Note: the PDK is modified. The flow below ran on IHP SG13G2 with a modified .lib file, in which the cells' delays, pin capacitances and power were randomly rescaled. The results are therefore not those of the original IHP SG13G2. The other PDK files (.lef, .gds, wire RC) are unchanged.

==> src/rtl/multiplicador_seq.sv <==
// multiplicador_seq: sequential shift-and-add multiplier, WIDTH x WIDTH -> 2*WIDTH.
// One partial product is accumulated per clock, so a product takes WIDTH cycles.
// Signed operands are handled by multiplying their magnitudes and negating the
// final sum when the operand signs differ.
//
// Ports:
//   clk          system clock, rising edge
//   rst_n        asynchronous active-low reset
//   in_valid     A, B, signed_mode are valid
//   in_ready     operands can be accepted (IDLE only)
//   A, B         multiplicand / multiplier, WIDTH bits
//   signed_mode  1 = two's-complement operands and product, 0 = unsigned
//   busy         computation in progress
//   out_valid    P holds a valid product
//   out_ready    downstream accepts P
//   P            product, 2*WIDTH bits
module multiplicador_seq #(
    parameter int WIDTH = 8
) (
    input  logic               clk,
    input  logic               rst_n,
    input  logic               in_valid,
    output logic               in_ready,
    input  logic [WIDTH-1:0]   A,
    input  logic [WIDTH-1:0]   B,
    input  logic               signed_mode,
    output logic               busy,
    output logic               out_valid,
    input  logic               out_ready,
    output logic [2*WIDTH-1:0] P
);
    localparam int CNT_W = $clog2(WIDTH + 1);
    localparam int PW    = 2 * WIDTH;

    typedef enum logic [1:0] {IDLE, CALC, DONE} state_t;

    state_t           state_reg, state_next;
    logic [PW-1:0]    mcand_reg, mcand_next;
    logic [PW-1:0]    acc_reg, acc_next;
    logic [PW-1:0]    p_reg, p_next;
    logic [WIDTH-1:0] mplier_reg, mplier_next;
    logic [CNT_W-1:0] cnt_reg, cnt_next;
    logic             neg_reg, neg_next;

    logic             accept;
    logic [WIDTH-1:0] mag_a, mag_b;
    logic [PW-1:0]    sum;
    logic [CNT_W-1:0] cnt_inc;

    always_ff @(posedge clk or negedge rst_n) begin
        if (!rst_n) begin
            state_reg  <= IDLE;
            mcand_reg  <= '0;
            acc_reg    <= '0;
            p_reg      <= '0;
            mplier_reg <= '0;
            cnt_reg    <= '0;
            neg_reg    <= 1'b0;
        end else begin
            state_reg  <= state_next;
            mcand_reg  <= mcand_next;
            acc_reg    <= acc_next;
            p_reg      <= p_next;
            mplier_reg <= mplier_next;
            cnt_reg    <= cnt_next;
            neg_reg    <= neg_next;
        end
    end

    always_comb begin
        state_next  = state_reg;
        mcand_next  = mcand_reg;
        acc_next    = acc_reg;
        p_next      = p_reg;
        mplier_next = mplier_reg;
        cnt_next    = cnt_reg;
        neg_next    = neg_reg;

        accept = in_valid && (state_reg == IDLE);

        // Operand inputs are only looked at on an accepting cycle, so X on
        // A/B/signed_mode elsewhere never reaches the datapath. Negating the
        // most negative value yields 2^(WIDTH-1), which fits as unsigned.
        mag_a = '0;
        mag_b = '0;
        if (accept) begin
            mag_a = (signed_mode && A[WIDTH-1]) ? -A : A;
            mag_b = (signed_mode && B[WIDTH-1]) ? -B : B;
        end

        sum     = acc_reg + (mplier_reg[0] ? mcand_reg : '0);
        cnt_inc = cnt_reg + CNT_W'(1);

        case (state_reg)
            IDLE: begin
                if (accept) begin
                    mcand_next  = {{WIDTH{1'b0}}, mag_a};
                    mplier_next = mag_b;
                    acc_next    = '0;
                    cnt_next    = '0;
                    neg_next    = signed_mode && (A[WIDTH-1] ^ B[WIDTH-1]);
                    state_next  = CALC;
                end
            end
            CALC: begin
                acc_next    = sum;
                mcand_next  = mcand_reg << 1;
                mplier_next = mplier_reg >> 1;
                cnt_next    = cnt_inc;
                // Fixed-latency: always WIDTH steps, even once mplier is zero.
                // Negating a zero sum gives zero, so no negative zero appears.
                if (cnt_inc == CNT_W'(WIDTH)) begin
                    p_next     = neg_reg ? -sum : sum;
                    state_next = DONE;
                end
            end
            DONE: begin
                if (out_ready) begin
                    state_next = IDLE;
                end
            end
            default: state_next = IDLE;
        endcase
    end

    assign in_ready  = (state_reg == IDLE);
    assign busy      = (state_reg == CALC);
    assign out_valid = (state_reg == DONE);
    assign P         = p_reg;

endmodule

==> config.mk <==
export PLATFORM = ihp-sg13g2
export DESIGN_NAME = multiplicador_seq
export DESIGN_NICKNAME = d
export VERILOG_FILES = /design/src/rtl/multiplicador_seq.sv
export SDC_FILE = /design/constraint.sdc
export NUM_CORES = 1
export LEC_CHECK = 0
export ABC_CLOCK_PERIOD_IN_PS = 6050
export BUFFER_PORTS_ARGS = -buffer_cell sg13g2_buf_4
export CAP_MARGIN = 20
export CORE_ASPECT_RATIO = 2
export CORE_MARGIN = 20
export CORE_UTILIZATION = 60
export DETAILED_ROUTE_END_ITERATION = 8
export LIB_FILES = /design/modified/sg13g2_stdcell_typ_1p20V_25C.lib
export PLACE_DENSITY = 0.83
export SLEW_MARGIN = 20
export SYNTH_ARGS = -nofsm -noshare
export SYNTH_HDL_FRONTEND = slang
export SYNTH_SLANG_ARGS = --single-unit
==> constraint.sdc <==
create_clock -name clk -period 6.05 [get_ports clk]
set_clock_uncertainty 0.05 [all_clocks]
set_input_delay 1.21 -clock clk [delete_from_list [all_inputs] [get_ports clk]]
set_output_delay 1.21 -clock clk [all_outputs]
set_load 0.02 [all_outputs]
==> ihp-sg13g2_excerpts/config.mk <==
# Excerpt of ihp-sg13g2/config.mk
# A value set with ?= is a default, which the design's own settings replace.
export DONT_USE_CELLS += \
sg13g2_lgcp_1 \
sg13g2_sighold \
sg13g2_slgcp_1 \
sg13g2_dfrbp_2
export IO_PLACER_V ?= Metal2
export IO_PLACER_H ?= Metal3
export MIN_ROUTING_LAYER    ?= Metal2
export MAX_ROUTING_LAYER    ?= Metal5
==> ihp-sg13g2_excerpts/tech.lef <==
# Excerpt of ihp-sg13g2/lef/sg13g2_tech.lef
LAYER Metal2
  TYPE ROUTING ;
  DIRECTION VERTICAL ;
  PITCH 0.48 ;
  WIDTH 0.20 ;
END Metal2
LAYER Metal3
  TYPE ROUTING ;
  DIRECTION HORIZONTAL ;
  PITCH 0.42 ;
  WIDTH 0.20 ;
END Metal3
LAYER Metal4
  TYPE ROUTING ;
  DIRECTION VERTICAL ;
  PITCH 0.48 ;
  WIDTH 0.20 ;
END Metal4
LAYER Metal5
  TYPE ROUTING ;
  DIRECTION HORIZONTAL ;
  PITCH 0.42 ;
  WIDTH 0.20 ;
END Metal5
# Excerpt of ihp-sg13g2/lef/sg13g2_stdcell.lef
SITE CoreSite
  CLASS CORE ;
  SIZE 0.48 BY 3.78 ;
END CoreSite
==> ihp-sg13g2_excerpts/setRC.tcl <==
# Excerpt of ihp-sg13g2/setRC.tcl
# kohm/um and pF/um, for estimates until the routed wires are extracted.
set_layer_rc -layer Metal2 -resistance 2.53519E-03 -capacitance 1.69121E-04
set_layer_rc -layer Metal3 -resistance 1.54329E-03 -capacitance 1.82832E-04
set_layer_rc -layer Metal4 -resistance 6.31424E-04 -capacitance 1.66454E-04
set_layer_rc -layer Metal5 -resistance 6.84051E-04 -capacitance 8.57431E-05
set_wire_rc -signal -resistance 2.07259E-03 -capacitance 1.73072E-04
set_wire_rc -clock -resistance 2.48603E-03 -capacitance 1.44812E-04
==> ihp-sg13g2_excerpts/modified/cells.lib <==
/* modified .lib (not the original values) */
/* An excerpt, not the whole library; the values are the modified ones that the flow read. Cells:
   for some kinds of gate, the type with the most instances after synthesis (run 1). Some cells of
   the worst setup path after layout (run 1) are included. Delay tables are given for some arcs of
   that path, cut to the rows and columns near its slews and loads. Where several tables fit an
   arc's edges, the slowest sets its delay; tables that set no delay on this path are left out.
   Further tables are examples, with their first few index points only. Everything else is left out.
   */
/* /design/modified/sg13g2_stdcell_typ_1p20V_25C.lib (modified) */
library (sg13g2_stdcell_typ_1p20V_25C) {
  delay_model : table_lookup;
  capacitive_load_unit (1,pf);
  leakage_power_unit : "1pW";
  time_unit : "1ns";
  voltage_unit : "1V";
  nom_voltage : 1.2;
  power_lut_template (POWER_7x7ds1) {
    variable_1 : input_transition_time;
    variable_2 : total_output_net_capacitance;
  }
  lu_table_template (TIMING_DELAY_7x7ds1) {
    variable_1 : input_net_transition;
    variable_2 : total_output_net_capacitance;
  }
  power_lut_template (passive_POWER_7x1ds1) {
    variable_1 : input_transition_time;
  }
  cell (sg13g2_a21o_1) {
    area : 12.7008;
    pin (X) {
      direction : "output";
      function : "((A1*A2)+B1)";
      timing () {
        related_pin : "A1";
        timing_sense : positive_unate;
        timing_type : combinational;
        when : "!B1";
        cell_rise (TIMING_DELAY_7x7ds1) {
          index_1 ("0.3294, 0.6408, 1.263");
          index_2 ("0.0234, 0.039");
          values ( \
            "0.285689, 0.335661", \
            "0.351236, 0.400731", \
            "0.446991, 0.496607" \
          );
        }
      }
    }
    pin (A1) {
      direction : "input";
      capacitance : 0.00288063;
    }
    pin (A2) {
      direction : "input";
      capacitance : 0.00297578;
    }
    pin (B1) {
      direction : "input";
      capacitance : 0.00278953;
    }
  }
  cell (sg13g2_a21oi_1) {
    area : 9.072;
    cell_leakage_power : 99.595;
    pin (Y) {
      direction : "output";
      function : "!((A1*A2)+B1)";
    }
    pin (A1) {
      direction : "input";
      capacitance : 0.00319476;
    }
    pin (A2) {
      direction : "input";
      capacitance : 0.00323246;
    }
    pin (B1) {
      direction : "input";
      capacitance : 0.00305099;
    }
  }
  cell (sg13g2_a221oi_1) {
    area : 14.5152;
    pin (Y) {
      direction : "output";
      function : "!((A1*A2)+(B1*B2)+C1)";
      timing () {
        related_pin : "A1";
        timing_sense : negative_unate;
        timing_type : combinational;
        when : "(A2 * !B1 * !B2 * !C1)";
        cell_fall (TIMING_DELAY_7x7ds1) {
          index_1 ("0.0966, 0.174, 0.3294");
          index_2 ("0.001, 0.0234");
          values ( \
            "0.0987967, 0.218681", \
            "0.126242, 0.262184", \
            "0.166465, 0.332811" \
          );
        }
      }
    }
    pin (A1) {
      direction : "input";
      capacitance : 0.00314454;
    }
    pin (A2) {
      direction : "input";
      capacitance : 0.00318262;
    }
    pin (B1) {
      direction : "input";
      capacitance : 0.0031;
    }
    pin (B2) {
      direction : "input";
      capacitance : 0.00320183;
    }
    pin (C1) {
      direction : "input";
      capacitance : 0.00302725;
    }
  }
  cell (sg13g2_and2_1) {
    area : 9.072;
    cell_leakage_power : 144.491;
    pin (X) {
      direction : "output";
      function : "(A*B)";
      timing () {
        related_pin : "A";
        timing_sense : positive_unate;
        timing_type : combinational;
        cell_rise (TIMING_DELAY_7x7ds1) {
          index_1 ("0.0186, 0.0966");
          index_2 ("0.001, 0.0234, 0.039");
          values ( \
            "0.0908276, 0.185062, 0.244935", \
            "0.134927, 0.230496, 0.290265" \
          );
        }
      }
    }
    pin (A) {
      direction : "input";
      capacitance : 0.00302565;
    }
    pin (B) {
      direction : "input";
      capacitance : 0.00301798;
    }
  }
  cell (sg13g2_buf_1) {
    area : 7.2576;
    cell_leakage_power : 97.079;
    pin (X) {
      direction : "output";
      function : "A";
      timing () {
        related_pin : "A";
        timing_sense : positive_unate;
        timing_type : combinational;
        cell_rise (TIMING_DELAY_7x7ds1) {
          index_1 ("0.0186, 0.0966, 0.174");
          index_2 ("0.001, 0.0234");
          values ( \
            "0.0511919, 0.118774", \
            "0.0854635, 0.153705", \
            "0.106902, 0.175902" \
          );
        }
      }
    }
    pin (A) {
      direction : "input";
      capacitance : 0.00339508;
    }
  }
  cell (sg13g2_dfrbpq_1) {
    area : 48.9888;
    cell_leakage_power : 515.621;
    pin (Q) {
      direction : "output";
      function : "IQ";
      timing () {
        related_pin : "CLK";
        timing_sense : non_unate;
        timing_type : rising_edge;
        cell_rise (TIMING_DELAY_7x7ds1) {
          index_1 ("0.0186, 0.0966");
          index_2 ("0.001, 0.0234");
          values ( \
            "0.156312, 0.221556", \
            "0.193883, 0.259702" \
          );
        }
      }
    }
    pin (CLK) {
      direction : "input";
      capacitance : 0.00326822;
      internal_power () {
        rise_power (passive_POWER_7x1ds1) {
          index_1 ("0.0186, 0.0966, 0.174");
          values ( \
            "0.0106049, 0.0102341, 0.0102594" \
          );
        }
      }
    }
    pin (D) {
      direction : "input";
      capacitance : 0.00167515;
    }
    pin (RESET_B) {
      direction : "input";
      capacitance : 0.00600226;
    }
    ff (IQ,IQN) {
      clear : "RESET_B'";
      clocked_on : "CLK";
      next_state : "D";
    }
  }
  cell (sg13g2_inv_1) {
    area : 5.4432;
    cell_leakage_power : 42.2121;
    pin (Y) {
      direction : "output";
      function : "!(A)";
      timing () {
        related_pin : "A";
        timing_sense : negative_unate;
        timing_type : combinational;
        cell_rise (TIMING_DELAY_7x7ds1) {
          index_1 ("0.0186, 0.0966");
          index_2 ("0.001, 0.0234");
          values ( \
            "0.0228268, 0.0942356", \
            "0.0442151, 0.141391" \
          );
        }
      }
    }
    pin (A) {
      direction : "input";
      capacitance : 0.00332624;
    }
  }
  cell (sg13g2_mux2_2) {
    area : 19.9584;
    cell_leakage_power : 179.389;
    pin (X) {
      direction : "output";
      function : "(!S*A0)+(S*A1)";
      timing () {
        related_pin : "A0";
        timing_sense : positive_unate;
        timing_type : combinational;
        cell_rise (TIMING_DELAY_7x7ds1) {
          index_1 ("0.0186, 0.0966, 0.174");
          index_2 ("0.001, 0.0468");
          values ( \
            "0.117015, 0.218091", \
            "0.165996, 0.267653", \
            "0.201579, 0.305371" \
          );
        }
      }
    }
    pin (A0) {
      direction : "input";
      capacitance : 0.00354826;
    }
    pin (A1) {
      direction : "input";
      capacitance : 0.00368035;
    }
    pin (S) {
      direction : "input";
      capacitance : 0.00645399;
    }
  }
  cell (sg13g2_nand2_1) {
    area : 7.2576;
    cell_leakage_power : 97.4947;
    pin (Y) {
      direction : "output";
      function : "!(A*B)";
      internal_power () {
        related_pin : "B";
        rise_power (POWER_7x7ds1) {
          index_1 ("0.0186, 0.0966");
          index_2 ("0.001, 0.0234, 0.039");
          values ( \
            "0.00182224, 0.00196007, 0.00193701", \
            "0.00167973, 0.0018329, 0.00183776" \
          );
        }
      }
    }
    pin (A) {
      direction : "input";
      capacitance : 0.0032611;
    }
    pin (B) {
      direction : "input";
      capacitance : 0.00336528;
    }
  }
  cell (sg13g2_nand3_1) {
    area : 9.072;
    pin (Y) {
      direction : "output";
      function : "!(A*B*C)";
      timing () {
        related_pin : "B";
        timing_sense : negative_unate;
        timing_type : combinational;
        cell_fall (TIMING_DELAY_7x7ds1) {
          index_1 ("0.0186, 0.0966, 0.174, 0.3294");
          index_2 ("0.0234, 0.039, 0.0648");
          values ( \
            "0.260327, 0.388669, 0.600864", \
            "0.30783, 0.436818, 0.649264", \
            "0.351363, 0.482604, 0.695799", \
            "0.425767, 0.567198, 0.78644" \
          );
        }
      }
    }
    pin (A) {
      direction : "input";
      capacitance : 0.00325414;
    }
    pin (B) {
      direction : "input";
      capacitance : 0.00340072;
    }
    pin (C) {
      direction : "input";
      capacitance : 0.00336646;
    }
  }
  cell (sg13g2_nor2_1) {
    area : 7.2576;
    cell_leakage_power : 84.582;
    pin (Y) {
      direction : "output";
      function : "!(A+B)";
      timing () {
        related_pin : "A";
        timing_sense : negative_unate;
        timing_type : combinational;
        cell_rise (TIMING_DELAY_7x7ds1) {
          index_1 ("0.0186, 0.0966, 0.174");
          index_2 ("0.001, 0.0234");
          values ( \
            "0.0729893, 0.300876", \
            "0.114162, 0.35503", \
            "0.136534, 0.402281" \
          );
        }
      }
    }
    pin (A) {
      direction : "input";
      capacitance : 0.00383126;
    }
    pin (B) {
      direction : "input";
      capacitance : 0.00367802;
    }
  }
  cell (sg13g2_o21ai_1) {
    area : 9.072;
    cell_leakage_power : 139.304;
    pin (Y) {
      direction : "output";
      function : "!((A1+A2)*B1)";
      timing () {
        related_pin : "A2";
        timing_sense : negative_unate;
        timing_type : combinational;
        cell_rise (TIMING_DELAY_7x7ds1) {
          index_1 ("0.0966, 0.174, 0.3294");
          index_2 ("0.001, 0.0234, 0.039");
          values ( \
            "0.115146, 0.33011, 0.471228", \
            "0.14219, 0.375701, 0.517394", \
            "0.181207, 0.460455, 0.610497" \
          );
        }
      }
      internal_power () {
        related_pin : "B1";
        rise_power (POWER_7x7ds1) {
          index_1 ("0.0186, 0.0966");
          index_2 ("0.001, 0.0234, 0.039");
          values ( \
            "0.00214041, 0.00278949, 0.00277986", \
            "0.00194658, 0.00249118, 0.00254044" \
          );
        }
      }
    }
    pin (A1) {
      direction : "input";
      capacitance : 0.00418072;
    }
    pin (A2) {
      direction : "input";
      capacitance : 0.00414234;
    }
    pin (B1) {
      direction : "input";
      capacitance : 0.00397994;
    }
  }
  cell (sg13g2_or2_1) {
    area : 9.072;
    cell_leakage_power : 89.6181;
    pin (X) {
      direction : "output";
      function : "(A+B)";
      timing () {
        related_pin : "A";
        timing_sense : positive_unate;
        timing_type : combinational;
        cell_rise (TIMING_DELAY_7x7ds1) {
          index_1 ("0.0186, 0.0966");
          index_2 ("0.001, 0.0234, 0.039");
          values ( \
            "0.0670764, 0.145586, 0.197271", \
            "0.111301, 0.190433, 0.242182" \
          );
        }
      }
    }
    pin (A) {
      direction : "input";
      capacitance : 0.00311063;
    }
    pin (B) {
      direction : "input";
      capacitance : 0.00289437;
    }
  }
  cell (sg13g2_xnor2_1) {
    area : 14.5152;
    cell_leakage_power : 175.29;
    pin (Y) {
      direction : "output";
      function : "!(A^B)";
      timing () {
        related_pin : "B";
        timing_sense : non_unate;
        timing_type : combinational;
        cell_fall (TIMING_DELAY_7x7ds1) {
          index_1 ("0.174, 0.3294");
          index_2 ("0.001, 0.0234, 0.039");
          values ( \
            "0.12915, 0.317257, 0.422497", \
            "0.160738, 0.396845, 0.514946" \
          );
        }
      }
    }
    pin (A) {
      direction : "input";
      capacitance : 0.00646506;
    }
    pin (B) {
      direction : "input";
      capacitance : 0.00585156;
    }
  }
}
(results with the modified .lib)
==> Word level (Yosys, flattened, before mapping) <==
Cells that the tools add are included.
{ "totals": {"output_inout_bits": 19, "wordCells": 45, "register_bits": 63} }
{ "op_classes": {"addsub": 5, "n_bitwise": 1, "n_mux": 16, "n_reduce_logical": 10, "eq_ne": 6} }
{ "ops": {"columns": ["cell", "n"], "rows": [
  ["16-bit two-way mux", 4],
  ["16-bit case mux with 2 select lines", 2],
  ["8-bit two-way mux", 3],
  ["16-bit adder", 1],
  ["16-bit negator", 1],
  ["8-bit negator", 2],
  ["8-bit case mux with 2 select lines", 1],
  ["4-bit case mux with 2 select lines", 1],
  ["2-bit two-way mux", 3],
  ["2-bit by 1-bit != test with 1-bit output, second input constant", 3],
  ["2-bit case mux with 3 select lines", 1],
  ["2-bit AND reduction", 3],
  ["4-bit by 1-bit adder with 4-bit output, second input constant", 1],
  ["4-bit == test, second input constant", 1],
  ["1-bit logical AND", 4],
  ["4-bit two-way mux", 1],
  ["3-bit AND reduction", 1],
  ["2-bit by 1-bit == test with 1-bit output, second input constant", 1],
  ["2-bit == test, second input constant", 1],
  ["2-bit zero test", 1],
  ["2-bit nonzero test", 1],
  ["1-bit XOR", 1]
]} }

==> Depth between registers and ports, before layout <==
Gate-level depths: netlist (run 1).
{ "logic_depth": {"word_depth": 4, "ltp_mapped": 15} }

==> Worst setup path before layout (run 1) <==
OpenSTA, ideal clock, no wires.
{ "synth_timing": {"kind": "reg-to-reg", "from": "reg mcand_reg[1]", "to": "reg p_reg[15] (netlist: P[15])", "setup_slack_ps": 2928, "n_path_buf": 3, "arrival_ps": 2936, "required_ps": 5865, "stages_incl_launch_ff": 15, "synth_period_minus_slack_ps": 3122, "cell_sequence": "dfrbpq_1 -> buf_16 -> or2_1 -> a221oi_1 -> buf_2 -> nor2_1 -> o21ai_1 -> nand4_1 -> or4_1 -> buf_4 -> o21ai_1 -> nand4_1 -> nor4_2 -> or3_1 -> nand3_1"} }
{ "synth_via": {"elab_chain_cells": 4} }
{ "synth_lines": {"columns": ["element", "line", "rtl"], "rows": [
  ["start: declaration", "38", "logic [PW-1:0] mcand_reg, mcand_next;"],
  ["start signal: assignment", "61", "mcand_reg <= mcand_next;"],
  ["16-bit two-way mux *", "91", "sum = acc_reg + (mplier_reg[0] ? mcand_reg : '0);"],
  ["16-bit adder *", "91", null],
  ["16-bit negator", "113", "p_next = neg_reg ? -sum : sum;"],
  ["16-bit two-way mux *", "113", null],
  ["end signal: assignment", "63", "p_reg <= p_next;"],
  ["end: declaration", "40", "logic [PW-1:0] p_reg, p_next;"]
]} }
Mark *: on every way between the ends. The rest lies on a longest branch, timed or not.
A chain may end at the register's enable or synchronous reset.

==> Worst setup path in the final report (run 1) <==
{ "layout_timing": {"from": "reg mcand_reg[1]", "to": "reg p_reg[14] (netlist: P[14])"} }
Same word-level chain as after synthesis.

==> The excerpt's cells in the synthesized netlist (run 1) <==
{ "synth_cells_by_type": {"columns": ["lib_cell", "n", "area_um2"], "rows": [
  ["o21ai_1", 88, 798.3],
  ["nand2_1", 81, 587.9],
  ["dfrbpq_1", 63, 3086.3],
  ["inv_1", 44, 239.5],
  ["nor2_1", 42, 304.8],
  ["a21oi_1", 31, 281.2],
  ["buf_1", 31, 225.0],
  ["xnor2_1", 29, 420.9],
  ["a21o_1", 25, 317.5],
  ["a221oi_1", 24, 348.4],
  ["nand3_1", 20, 181.4],
  ["and2_1", 13, 117.9],
  ["or2_1", 9, 81.6],
  ["mux2_2", 1, 20.0],
  ["other types (24)", 135, 1717.2],
  ["all cells", 636, 8728.0]
]} }

==> Worst setup path after layout (run 1), arc by arc <==
Loads are pin plus wire capacitance. Wire resistance can move a delay away from a plain table lookup.
{ "layout_path_start": {"kind": "reg-to-reg", "launch_clk_at_ns": 0.3749} }
{ "layout_arcs": {"columns": ["lib_cell", "arc", "edges", "input_wire_delay_ns", "input_transition_ns", "fanout", "output_load_pF", "cell_delay_ns"], "rows": [
  ["dfrbpq_1", "CLK->Q", "rise->rise", 0.0000, 0.0308, 4, 0.0221, 0.2235],
  ["a22oi_1", "B1->Y", "rise->fall", 0.0002, 0.0965, 4, 0.0167, 0.1564],
  ["o21ai_1", "A2->Y", "fall->rise", 0.0002, 0.1390, 7, 0.0358, 0.4672],
  ["a21o_1", "A1->X", "rise->rise", 0.0014, 0.4929, 6, 0.0269, 0.3312],
  ["nand3_1", "B->Y", "rise->fall", 0.0002, 0.1372, 7, 0.0350, 0.4271],
  ["xnor2_1", "B->Y", "fall->rise", 0.0008, 0.4964, 2, 0.0119, 0.3781],
  ["a221oi_1", "A1->Y", "rise->fall", 0.0000, 0.3136, 1, 0.0054, 0.1942],
  ["o21ai_1", "A2->Y", "fall->rise", 0.0000, 0.1478, 4, 0.0204, 0.3297],
  ["nand4_1", "C->Y", "rise->fall", 0.0002, 0.3107, 4, 0.0231, 0.4855],
  ["o21ai_1", "A1->Y", "fall->rise", 0.0003, 0.4417, 1, 0.0080, 0.2878],
  ["xnor2_1", "B->Y", "rise->fall", 0.0001, 0.2041, 1, 0.0118, 0.2299],
  ["o21ai_1", "A2->Y", "fall->rise", 0.0002, 0.1676, 1, 0.0077, 0.2093]
]} }
{ "layout_capture": {"arrival_ns": 4.0986, "required_ns": 6.2135, "setup_slack_ns": 2.1149} }

(results with the modified .lib)
==> out/results.txt, run 1 <==
vias in the first global route = 4541
GR Layer Usage Metal4 = 0.0143
min-delay src = mplier_reg[3]
CP most frequent cell = o21ai_1
RSZ-0062 raised after global routing = no
total die area = 26400 sq um
Setup WS pre-CTS = 2180 ps
failing checks = max-fanout violations
Setup Fix Bufs, Post-CTS = 0
dpl cells = 684
final setup TNS = 0 ps
Clk Latency, worst-skew pair = 370 ps
Metal3 usage = 0.110
FILL cells = 709
grt ovf = 0
Worst Reg-to-Reg Cells = 11
worst-margin pin slew = 657 ps
clock share of power = 0.201
power share of the sequential group = 0.352
hold depth = 1
fin crit period = 3940 ps
Clock transition at path regs = 30 ps
Comb power frac = 0.448
crit end category = flop
Placeable Area = 14100 sq um
# rows = 44
max-cap viol count = 0
Post-Synthesis Cells = 636
GRT Util Overall = 0.102
xor/xnor cell area share of the yosys netlist = 0.0698
count of different cell masters after synthesis = 38
status = finished with violations
Slew Viols, Final = 0
WP data required = 6210 ps
hold_buf cts = 0
crit path launch type = flop
most common cell after layout, fill and taps aside = o21ai_1
Max VDD drop = 4.73 mV
Total Power = 0.00260 W
1st-iter DRT viols = 508
Seq cells post-synth = 63
post-synthesis sequential area ratio = 0.354
Die Ht = 211 um
post_cts resized = 0
CP peak stage delay = 490 ps
P_leak = 296 nW
switch share = 0.416
drt wl/cell = 26.8 um
final WL = 18800 um
Hold Slack = 278 ps
max_slew headroom = 0.738
fmax = 254 MHz
CP Max Fanout = 7
routability cong. = 0.561
max-fanout violation count = 1
R2R Path End = P[14]
number of well taps = 0
Switch Pwr = 0.00108 W
crit path max-delay cell type = nand4_1
# setup viols final = 0
cell internal pwr = 0.00152 W
WHS Endpoint = mplier_reg[3]
final hold vios = 0
Simple-Gate Fraction of Synth Area = 0.239
CTS tree = done
largest net degree at the start of global routing = 17
final worst setup slack = 2110 ps
Metal2 WL = 10500 um
Die W = 125 um
ys flop type = dfrbpq_1
TritonRoute pass-1 iters = 5
Post-Syn Area = 8730 sq um
r2r setup slk = 2110 ps
detailed-route DRC error count = 0
syn avg cell area = 13.7 sq um
yosys warns = 1
fraction of layout cells with a size suffix above 1 = 0.104
Metal3 routed WL = 5960 um
clock sink count = 63
share of the clock period used by the worst path after layout = 0.650
I/O pin count = 40
GR peak layer = Metal2
mux contribution to synthesized area = 0.00437
Detail Route Antenna Nets = 0
first-pass GRT wire length = 30200 um
Layout area overhead = 13.3%
Nets = 724
post-synthesis compound-gate area fraction = 0.236
Cell Chain, Critical Path = a22oi_1 > o21ai_1 > a21o_1 > nand3_1 > xnor2_1 > a221oi_1 > o21ai_1 > nand4_1 > o21ai_1 > xnor2_1 > o21ai_1
hold crit path type = flop to flop
CTS Buffer Depth = 2
post-DR vias/cell = 7.18
PwrDens = 263 nW/um^2
Root Driver = buf_8
most frequent cells in the layout = 88 x o21ai_1, 81 x nand2_1, 63 x dfrbpq_1
H-Tree Depth = 4
Crit Path Category = flop to flop
clock buffer count from CTS = 17
Metal4 wire length = 2370 um
vias = 5042
Critical Path AT = 4100 ps
hpwl dp = 14900 um
ant diodes = 0
PortBufs = 39
largest family of logic cells by synthesized area = simple AND/OR/NAND/NOR gates
post-synth net total = 657
Reg-to-Reg Start = mcand_reg[1]
starting density of the core = 0.618
GRT Metal2 Usage = 0.311
Final Non-Filler Cells = 702
initial antenna violation count = 0
## power by group through the flow
| stage | Sequential (W) | Combinational [W] | Clock (W) |
|---|---|---|---|
| finish | 0.000914 | 0.00116 | 0.000522 |
| global route | 0.000933 | 0.00128 | 0.000549 |
| CTS | 0.000913 | 0.00115 | 0.000528 |
| detailed placement | 0.000917 | 0.00114 | 0 |
| global placement | 0.000910 | 0.00110 | 0 |
| floorplan | 0.000894 | 0.000886 | 0 |
## layer usage
layer	vias to the layer above	part of all wire
Metal1	2398	-
Metal2	2285	0.56
Metal3	357	0.32
Metal4	2	0.13
Metal5	-	0.00011
## layout make-up
cell class,count,area [sq um],share of cell area
multi-input cells,477,4800,0.485
flip-flops and latches,63,3090,0.312
repair buffers,97,987,0.0998
clock buffers,18,757,0.0765
inverters,47,261,0.0264
## Yosys cell counts, types with 5 or more instances
library cell	number	area [sq um]
o21ai_1	88	798
nand2_1	81	588
dfrbpq_1	63	3090
inv_1	44	240
nor2_1	42	305
a21oi_1	31	281
buf_1	31	225
xnor2_1	29	421
a22oi_1	28	304
a21o_1	25	318
a221oi_1	24	348
nand3_1	20	181
and2_1	13	118
xor2_1	13	189
nand2b_1	11	99.8
and3_1	9	114
nand4_1	9	98.0
nor3_1	9	81.6
or2_1	9	81.6
buf_8	7	165
nor2b_1	7	63.5
buf_2	6	54.4
nand3b_1	5	63.5
or3_1	5	63.5
## through the flow
step                 util  instance area [sq um]
floorplan               -                   8730
global placement    0.647                   9140
detailed placement  0.647                   9140
CTS                 0.700                   9890
global route        0.700                   9890
finish              0.700                   9890
## worst max path at each step
stage	to	cells after the start	start	slack (ps)
3_3_place_gp	P[15]	11	acc_reg[6]	2390
2_1_floorplan	P[15]	14	mcand_reg[1]	2930
6_report	P[14]	11	mcand_reg[1]	2110
3_5_place_dp	P[15]	11	acc_reg[1]	2180
5_1_grt	P[15]	11	mcand_reg[1]	1660
4_1_cts	P[14]	11	mcand_reg[4]	2180
## logic make-up (layout without fill, tap and decap cells)
logic type / after synthesis / in the layout
compound gates: 197 / 197
flops: 63 / 63
mux: 2 / 2
buf+inv: 96 / 162
simple gates: 236 / 236
xor+xnor: 42 / 42
## worst max-delay path, delay by kind of cell (launching register included)
kind                      cells  cell delay, ps
AOI/OAI and AO/OA             7            1980
xor gates and xnor gates      2             610
DFF                           1             220
and+or+nand+nor               2             920
Note: power is estimated with default switching activity, not from simulation.
==> run 2: changes to the inputs <==
--- a/config.mk
+++ b/config.mk
@@ -5,15 +5,16 @@
 export SDC_FILE = /design/constraint.sdc
 export NUM_CORES = 1
 export LEC_CHECK = 0
-export ABC_CLOCK_PERIOD_IN_PS = 6050
+export ABC_AREA = 1
+export ABC_CLOCK_PERIOD_IN_PS = 3400
 export BUFFER_PORTS_ARGS = -buffer_cell sg13g2_buf_4
 export CAP_MARGIN = 20
 export CORE_ASPECT_RATIO = 2
 export CORE_MARGIN = 20
-export CORE_UTILIZATION = 60
+export CORE_UTILIZATION = 54
 export DETAILED_ROUTE_END_ITERATION = 8
 export LIB_FILES = /design/modified/sg13g2_stdcell_typ_1p20V_25C.lib
-export PLACE_DENSITY = 0.83
+export PLACE_DENSITY = 0.8
 export SLEW_MARGIN = 20
 export SYNTH_ARGS = -nofsm -noshare
 export SYNTH_HDL_FRONTEND = slang
==> constraint.sdc (replaced) <==
create_clock -name clk -period 3.4 [get_ports clk]
set_clock_uncertainty 0.05 [all_clocks]
set_input_delay 0.68 -clock clk [delete_from_list [all_inputs] [get_ports clk]]
set_output_delay 0.68 -clock clk [all_outputs]
set_load 0.02 [all_outputs]
(results with the modified .lib)
==> run 2 against run 1 <==
  * The flow still finishes with violations (max-fanout violations)
  * Setup slack got worse by 2000 ps
  * First-iteration DRC count shrank 68%
  * Core utilization is 1.2 points lower
  * Final area is 14% lower
  * Fmax rose by 19%
  * Clock power rose by 78%
  * Via count shrank 30%
  * Register-to-register slack got worse by 2000 ps
  * Critical endpoint is now P[7]
  * Highest routed layer is now Metal4
==> out/results.txt, run 2 <==
Switch Pwr = 0.00153 W (+41%)
initial antenna violation count = 0 (unchanged)
max-fanout violation count = 1 (unchanged)
share of the synthesized area in the top cell type = 0.446 (+0.0929)
dpl cells = 565 (-17%)
fmax = 302 MHz (+19%)
final WL = 12300 um (-35%)
syn avg cell area = 13.7 sq um (-0.46%)
detailed-route DRC error count = 0 (unchanged)
hold crit path type = flop to flop
WP data required = 3590 ps (-2620 ps)
Seq cells post-synth = 63 (unchanged)
count of different cell masters after synthesis = 26 (-32%)
post-DR vias/cell = 5.83 (-19%)
CTS Buffer Depth = 2 (unchanged)
I/O pin count = 40 (unchanged)
Final Cell Area = 8500 sq um (-14%)
1st-iter DRT viols = 165 (-68%)
Post-Syn Area = 6910 sq um (-21%)
# setup viols final = 0 (unchanged)
post-synthesis sequential area ratio = 0.446 (+0.0929)
PortBufs = 39 (unchanged)
first-pass GRT wire length = 19300 um (-36%)
share of the clock period used by the worst path after layout = 0.975 (+0.325)
CP Max Fanout = 7 (unchanged)
fraction of layout cells with a size suffix above 1 = 0.169 (+0.0654)
Layout area overhead = 22.9%
P_leak = 277 nW (-6.6%)
count leader, synth = nand2_1
yosys warns = 1 (unchanged)
post-synth net total = 527 (-20%)
CP most frequent cell = buf_1
Critical Path AT = 3510 ps (-590 ps)
clock sink count = 63 (unchanged)
GRT Util Overall = 0.0730 (-0.0291)
Detail Route Antenna Nets = 0 (unchanged)
hpwl dp = 9170 um (-38%)
Synth area leaders = dfrbpq_1 45%, nand2_1 9.4%, o21ai_1 8.1%, a21oi_1 6.6%, inv_1 6.3%
Clk Latency, worst-skew pair = 370 ps (about the same)
Die Ht = 200 um (-5.0%)
worst-margin pin slew = 462 ps (-195 ps)
crit path launch type = flop
max-cap viol count = 0 (unchanged)
final setup TNS = 0 ps (unchanged)
dpl cell area = 7590 sq um (-17%)
most frequent cells in the layout = 87 x nand2_1, 80 x inv_1, 63 x dfrbpq_1
most common cell after layout, fill and taps aside = nand2_1
Setup WS pre-CTS = 206 ps (-1980 ps)
failing checks = max-fanout violations
ant diodes = 0 (unchanged)
Clock transition at path regs = 30 ps (about the same)
Final Non-Filler Cells = 602 (-14%)
# rows = 41 (-6.8%)
max_slew headroom = 0.816 (+0.0779)
clock buffer count from CTS = 17 (unchanged)
cell internal pwr = 0.00260 W (+71%)
PwrDens = 486 nW/um^2 (+85%)
drt wl/cell = 20.4 um (-24%)
vias in the first global route = 3207 (-29%)
Comb power frac = 0.390 (-0.058)
CP peak stage delay = 310 ps (-180 ps)
Crit Path Category = flop to flop
power share of the sequential group = 0.386 (+0.034)
grt ovf = 0 (unchanged)
CTS tree = done
Total Power = 0.00413 W (+59%)
crit end category = flop
hold_buf cts = 0 (unchanged)
total die area = 24000 sq um (-9.0%)
CP top delay family = buffers and inverters
Post-Synthesis Cells = 506 (-20%)
Nets = 624 (-14%)
status = finished with violations
clock share of power = 0.225 (+0.024)
leading area contributor after synthesis = dfrbpq_1
ys flop type = dfrbpq_1
Root Driver = buf_8
routability cong. = 0.498 (-11%)
TritonRoute pass-1 iters = 4 (-1)
Buf/Inv on CP = 15 (+15)
starting density of the core = 0.560 (-0.0579)
number of well taps = 0 (unchanged)
switch share = 0.370 (-0.0465)
crit path max-delay cell type = xnor2_1
final hold vios = 0 (unchanged)
fin crit period = 3320 ps (-619 ps)
final worst setup slack = 84.3 ps (-2030 ps)
largest net degree at the start of global routing = 17 (unchanged)
Max VDD drop = 9.06 mV (+92%)
Die W = 120 um (-4.2%)
Placeable Area = 12300 sq um (-13%)
vias = 3509 (-30%)
Commonest cells post-synth = 90 x nand2_1, 80 x inv_1, 63 x dfrbpq_1, 62 x o21ai_1, 50 x a21oi_1
H-Tree Depth = 4 (unchanged)
Slew Viols, Final = 0 (unchanged)
[run 2: cell count changes in the layout (fill, tap and decap cells not counted), moves of 9 or more]
cell	delta
o21ai_1	-26
a22oi_1	-26
or2_1	-9
a21o_1	-18
a21oi_1	+19
nand2_2	+23
and3_1	-9
a221oi_1	-24
nor2_1	-20
nand4_1	-9
and2_1	-13
inv_1	+36
[run 2: area by class of cell]
| cell class | count | area [sq um] |
|---|---|---|
| Clock buffer | 18 | 757 |
| Fill cell | 586 | 3850 |
| Inverter | 87 | 490 |
| Multi-Input combinational cell | 338 | 3190 |
| Sequential cell | 63 | 3090 |
| Timing Repair Buffer | 96 | 980 |
[run 2: final timing paths]
path	to	slack [ps]	cells after the start	start
worst max-delay path	P[7]	80	27	mplier_reg[0]
worst min-delay path	cnt_reg[0]	280	2	cnt_reg[0]
worst max register to register	P[7]	80	27	mplier_reg[0]
worst min register to register	cnt_reg[0]	280	2	cnt_reg[0]
max in group asynchronous	mplier_reg[1]	1960	4	rst_n
min in group asynchronous	P[1]	460	1	rst_n
[run 2: power by group through the flow]
stage	sequential (W)	combinational, W	clock, W
6_report	0.00159	0.00161	0.000927
5_1_grt	0.00161	0.00179	0.000968
4_1_cts	0.00159	0.00157	0.000939
3_5_place_dp	0.00160	0.00154	0
3_3_place_gp	0.00158	0.00150	0
2_1_floorplan	0.00160	0.00110	0
[run 2: worst register-to-register path, delay by kind of cell (launching register included)]
| family | cells | stage delay (ps) |
|---|---|---|
| simple gates | 7 | 1000 |
| flops | 1 | 260 |
| compound gates | 4 | 430 |
| xor+xnor | 1 | 310 |
| buf+inv | 15 | 1120 |
[run 2: per-stage QoR]
step / utilization / hold WS [ps]
3_5_place_dp: 0.615 / 268
5_1_grt: 0.688 / 304
3_3_place_gp: 0.615 / 255
4_1_cts: 0.676 / 276
6_report: 0.688 / 284
2_1_floorplan: - / 244
[run 2: kinds of logic (layout without fill, tap and decap cells)]
group	count (synthesis)	count (layout)	synth area share
DFF	63	63	0.446
AOI/OAI and AO/OA	131	131	0.184
and+or+nand+nor	175	175	0.208
xor gates and xnor gates	32	32	0.0672
buffers and inverters	105	201	0.0942
[run 2: timing repair]
item,CTS,global route
setup endpoints to repair,0,2
gates resized for setup,0,3
setup buffers,0,19
[run 2: per-layer routing]
| metal | up-vias | routed length, um | global-route usage | share of wire |
|---|---|---|---|---|
| Metal5 | - | 0 | 0 | 0 |
| Metal1 | 1849 | - | - | - |
| Metal2 | 1559 | 7210 | 0.208 | 0.59 |
| Metal3 | 101 | 4600 | 0.0976 | 0.38 |
| Metal4 | 0 | 446 | 0 | 0.036 |
==> run 3: changes to the inputs <==
--- a/config.mk
+++ b/config.mk
@@ -14,6 +14,7 @@
 export CORE_UTILIZATION = 54
 export DETAILED_ROUTE_END_ITERATION = 8
 export LIB_FILES = /design/modified/sg13g2_stdcell_typ_1p20V_25C.lib
+export MAX_ROUTING_LAYER = Metal4
 export PLACE_DENSITY = 0.8
 export SLEW_MARGIN = 20
 export SYNTH_ARGS = -nofsm -noshare
(results with the modified .lib)
==> run 3 against run 2 <==
  * The run still ends with max-fanout violations unresolved
  * Hold slack worse by 6.6 ps
  * Final area is the same
  * Routed wire length up 0.19%
  * Register-to-register slack is essentially flat
  * Critical path type unchanged
  * Largest cell class unchanged
==> out/results.txt, run 3 (synthesis gave the netlist of run 2 again) <==
status = finished with violations
failing checks = max-fanout violations
Setup WS pre-CTS = 206 ps (unchanged)
most common cell after layout, fill and taps aside = nand2_1
Nets = 624 (unchanged)
PwrDens = 485 nW/um^2 (about the same)
# setup viols final = 0 (unchanged)
final hold vios = 0 (unchanged)
Die Ht = 200 um (unchanged)
vias in the first global route = 3217 (+0.31%)
detailed-route DRC error count = 0 (unchanged)
ant diodes = 0 (unchanged)
Root Driver = buf_8
r2r setup slk = 80 ps (about the same)
final setup TNS = 0 ps (unchanged)
Die W = 120 um (unchanged)
CTS tree = done
fin crit period = 3320 ps (+4.41 ps)
fraction of layout cells with a size suffix above 1 = 0.169 (unchanged)
largest net degree at the start of global routing = 17 (unchanged)
CP Max Fanout = 7 (unchanged)
vias = 3527 (+0.51%)
PortBufs = 39 (unchanged)
max-fanout violation count = 1 (unchanged)
H-Tree Depth = 4 (unchanged)
GRT Util Overall = 0.102 (+0.0286)
Critical Path AT = 3510 ps (about the same)
max-cap viol count = 0 (unchanged)
crit end category = flop
TritonRoute pass-1 iters = 4 (unchanged)
fmax = 301 MHz (-0.13%)
Clock transition at path regs = 30 ps (about the same)
dpl cells = 565 (unchanged)
R2R Path End = P[7]
first-pass GRT wire length = 19400 um (+0.37%)
WHS Endpoint = cnt_reg[0]
Worst Reg-to-Reg Cells = 27 (unchanged)
I/O pin count = 40 (unchanged)
crit path launch type = flop
most frequent cells in the layout = 87 x nand2_1, 80 x inv_1, 63 x dfrbpq_1
dpl cell area = 7590 sq um (unchanged)
routability cong. = 0.623 (+25%)
clock buffer count from CTS = 17 (unchanged)
CTS Buffer Depth = 2 (unchanged)
1st-iter DRT viols = 198 (+20%)
Max VDD drop = 9.07 mV (about the same)
hpwl dp = 9170 um (unchanged)
post-DR vias/cell = 5.86 (+0.51%)
Placeable Area = 12300 sq um (unchanged)
Slew Viols, Final = 0 (unchanged)
# rows = 41 (unchanged)
Layout area overhead = 22.9% (unchanged)
Detail Route Antenna Nets = 0 (unchanged)
hold depth = 2 (unchanged)
worst-margin pin slew = 461 ps (-0.647 ps)
number of well taps = 0 (unchanged)
total die area = 24000 sq um (unchanged)
share of the clock period used by the worst path after layout = 0.977 (+0.00130)
grt ovf = 0 (unchanged)
clock sink count = 63 (unchanged)
min-delay src = cnt_reg[0]
WP data required = 3590 ps (about the same)
P_leak = 277 nW (unchanged)
starting density of the core = 0.560 (unchanged)
initial antenna violation count = 0 (unchanged)
final WL = 12300 um (+0.19%)
final worst setup slack = 79.8 ps (-4.41 ps)
Final Cell Area = 8500 sq um (unchanged)
drt wl/cell = 20.4 um (+0.19%)
Clk Latency, worst-skew pair = 370 ps (about the same)
Final Non-Filler Cells = 602 (unchanged)
Crit Path Category = flop to flop
hold crit path type = flop to flop
Reg-to-Reg Start = mplier_reg[0]
FILL cells = 586 (unchanged)
max_slew headroom = 0.816 (about the same)
## run 3: cell counts in the layout (fill, tap and decap cells not counted)
No cell type changed its count.
## run 3: critical path, stage by stage, from the launching register on
cell      delay [ps]
dfrbpq_1         260
nand3_1          260
inv_2            100
a21oi_2           80
inv_1             60
nand2_2           80
nand2_2           70
nand2_2          100
nand2_2           80
a21oi_2          100
a21oi_2          120
xnor2_1          300
nor2_2           200
buf_1            110
buf_1             70
buf_1             70
buf_1             70
buf_1             70
buf_1             70
buf_1             70
buf_1             80
buf_1             70
buf_1             70
buf_1             70
buf_1             70
buf_1             80
nor3_1           220
o21ai_1          140
## run 3: stage by stage
| stage | util | total power, W | hold WS [ps] |
|---|---|---|---|
| global placement | 0.615 | 0.00308 | 255 |
| finish | 0.688 | 0.00412 | 277 |
| floorplan | - | 0.00271 | 244 |
| CTS | 0.676 | 0.00410 | 276 |
| global route | 0.688 | 0.00437 | 304 |
| detailed placement | 0.615 | 0.00314 | 268 |
## run 3: timing repair
action	CTS	global route
setup endpoints to repair	0	2
setup buffers	0	19
resized for setup	0	3
hold buffers	0	0
## run 3: metal layers
layer / vias to the layer above / global-route usage / routed length (um)
Metal5: - / - / 0
Metal4: 0 / 0 / 438
Metal3: 105 / 0.0975 / 4640
Metal2: 1574 / 0.208 / 7200
Metal1: 1848 / - / -
## run 3: layout make-up
type / count / area [sq um] / share of cell area
clock buffers: 18 / 757 / 0.0890
inverters: 87 / 490 / 0.0576
multi-input cells: 338 / 3190 / 0.375
flip-flops and latches: 63 / 3090 / 0.363
repair buffers: 96 / 980 / 0.115
## run 3: power breakdown
part / internal, W / switching (W)
combinational: 0.000578 / 0.00103
sequential: 0.00143 / 0.000157
clock: 0.000589 / 0.000338
total: 0.00260 / 0.00152
## run 3: worst max path at each step
stage	from	depth (start not counted)	to
after floorplan	mplier_reg[0]	25	P[15]
after global placement	mplier_reg[0]	23	P[15]
after detailed placement	mplier_reg[0]	25	P[15]
after CTS	mplier_reg[0]	24	P[15]
after global routing	mplier_reg[0]	27	P[7]
final	mplier_reg[0]	27	P[7]
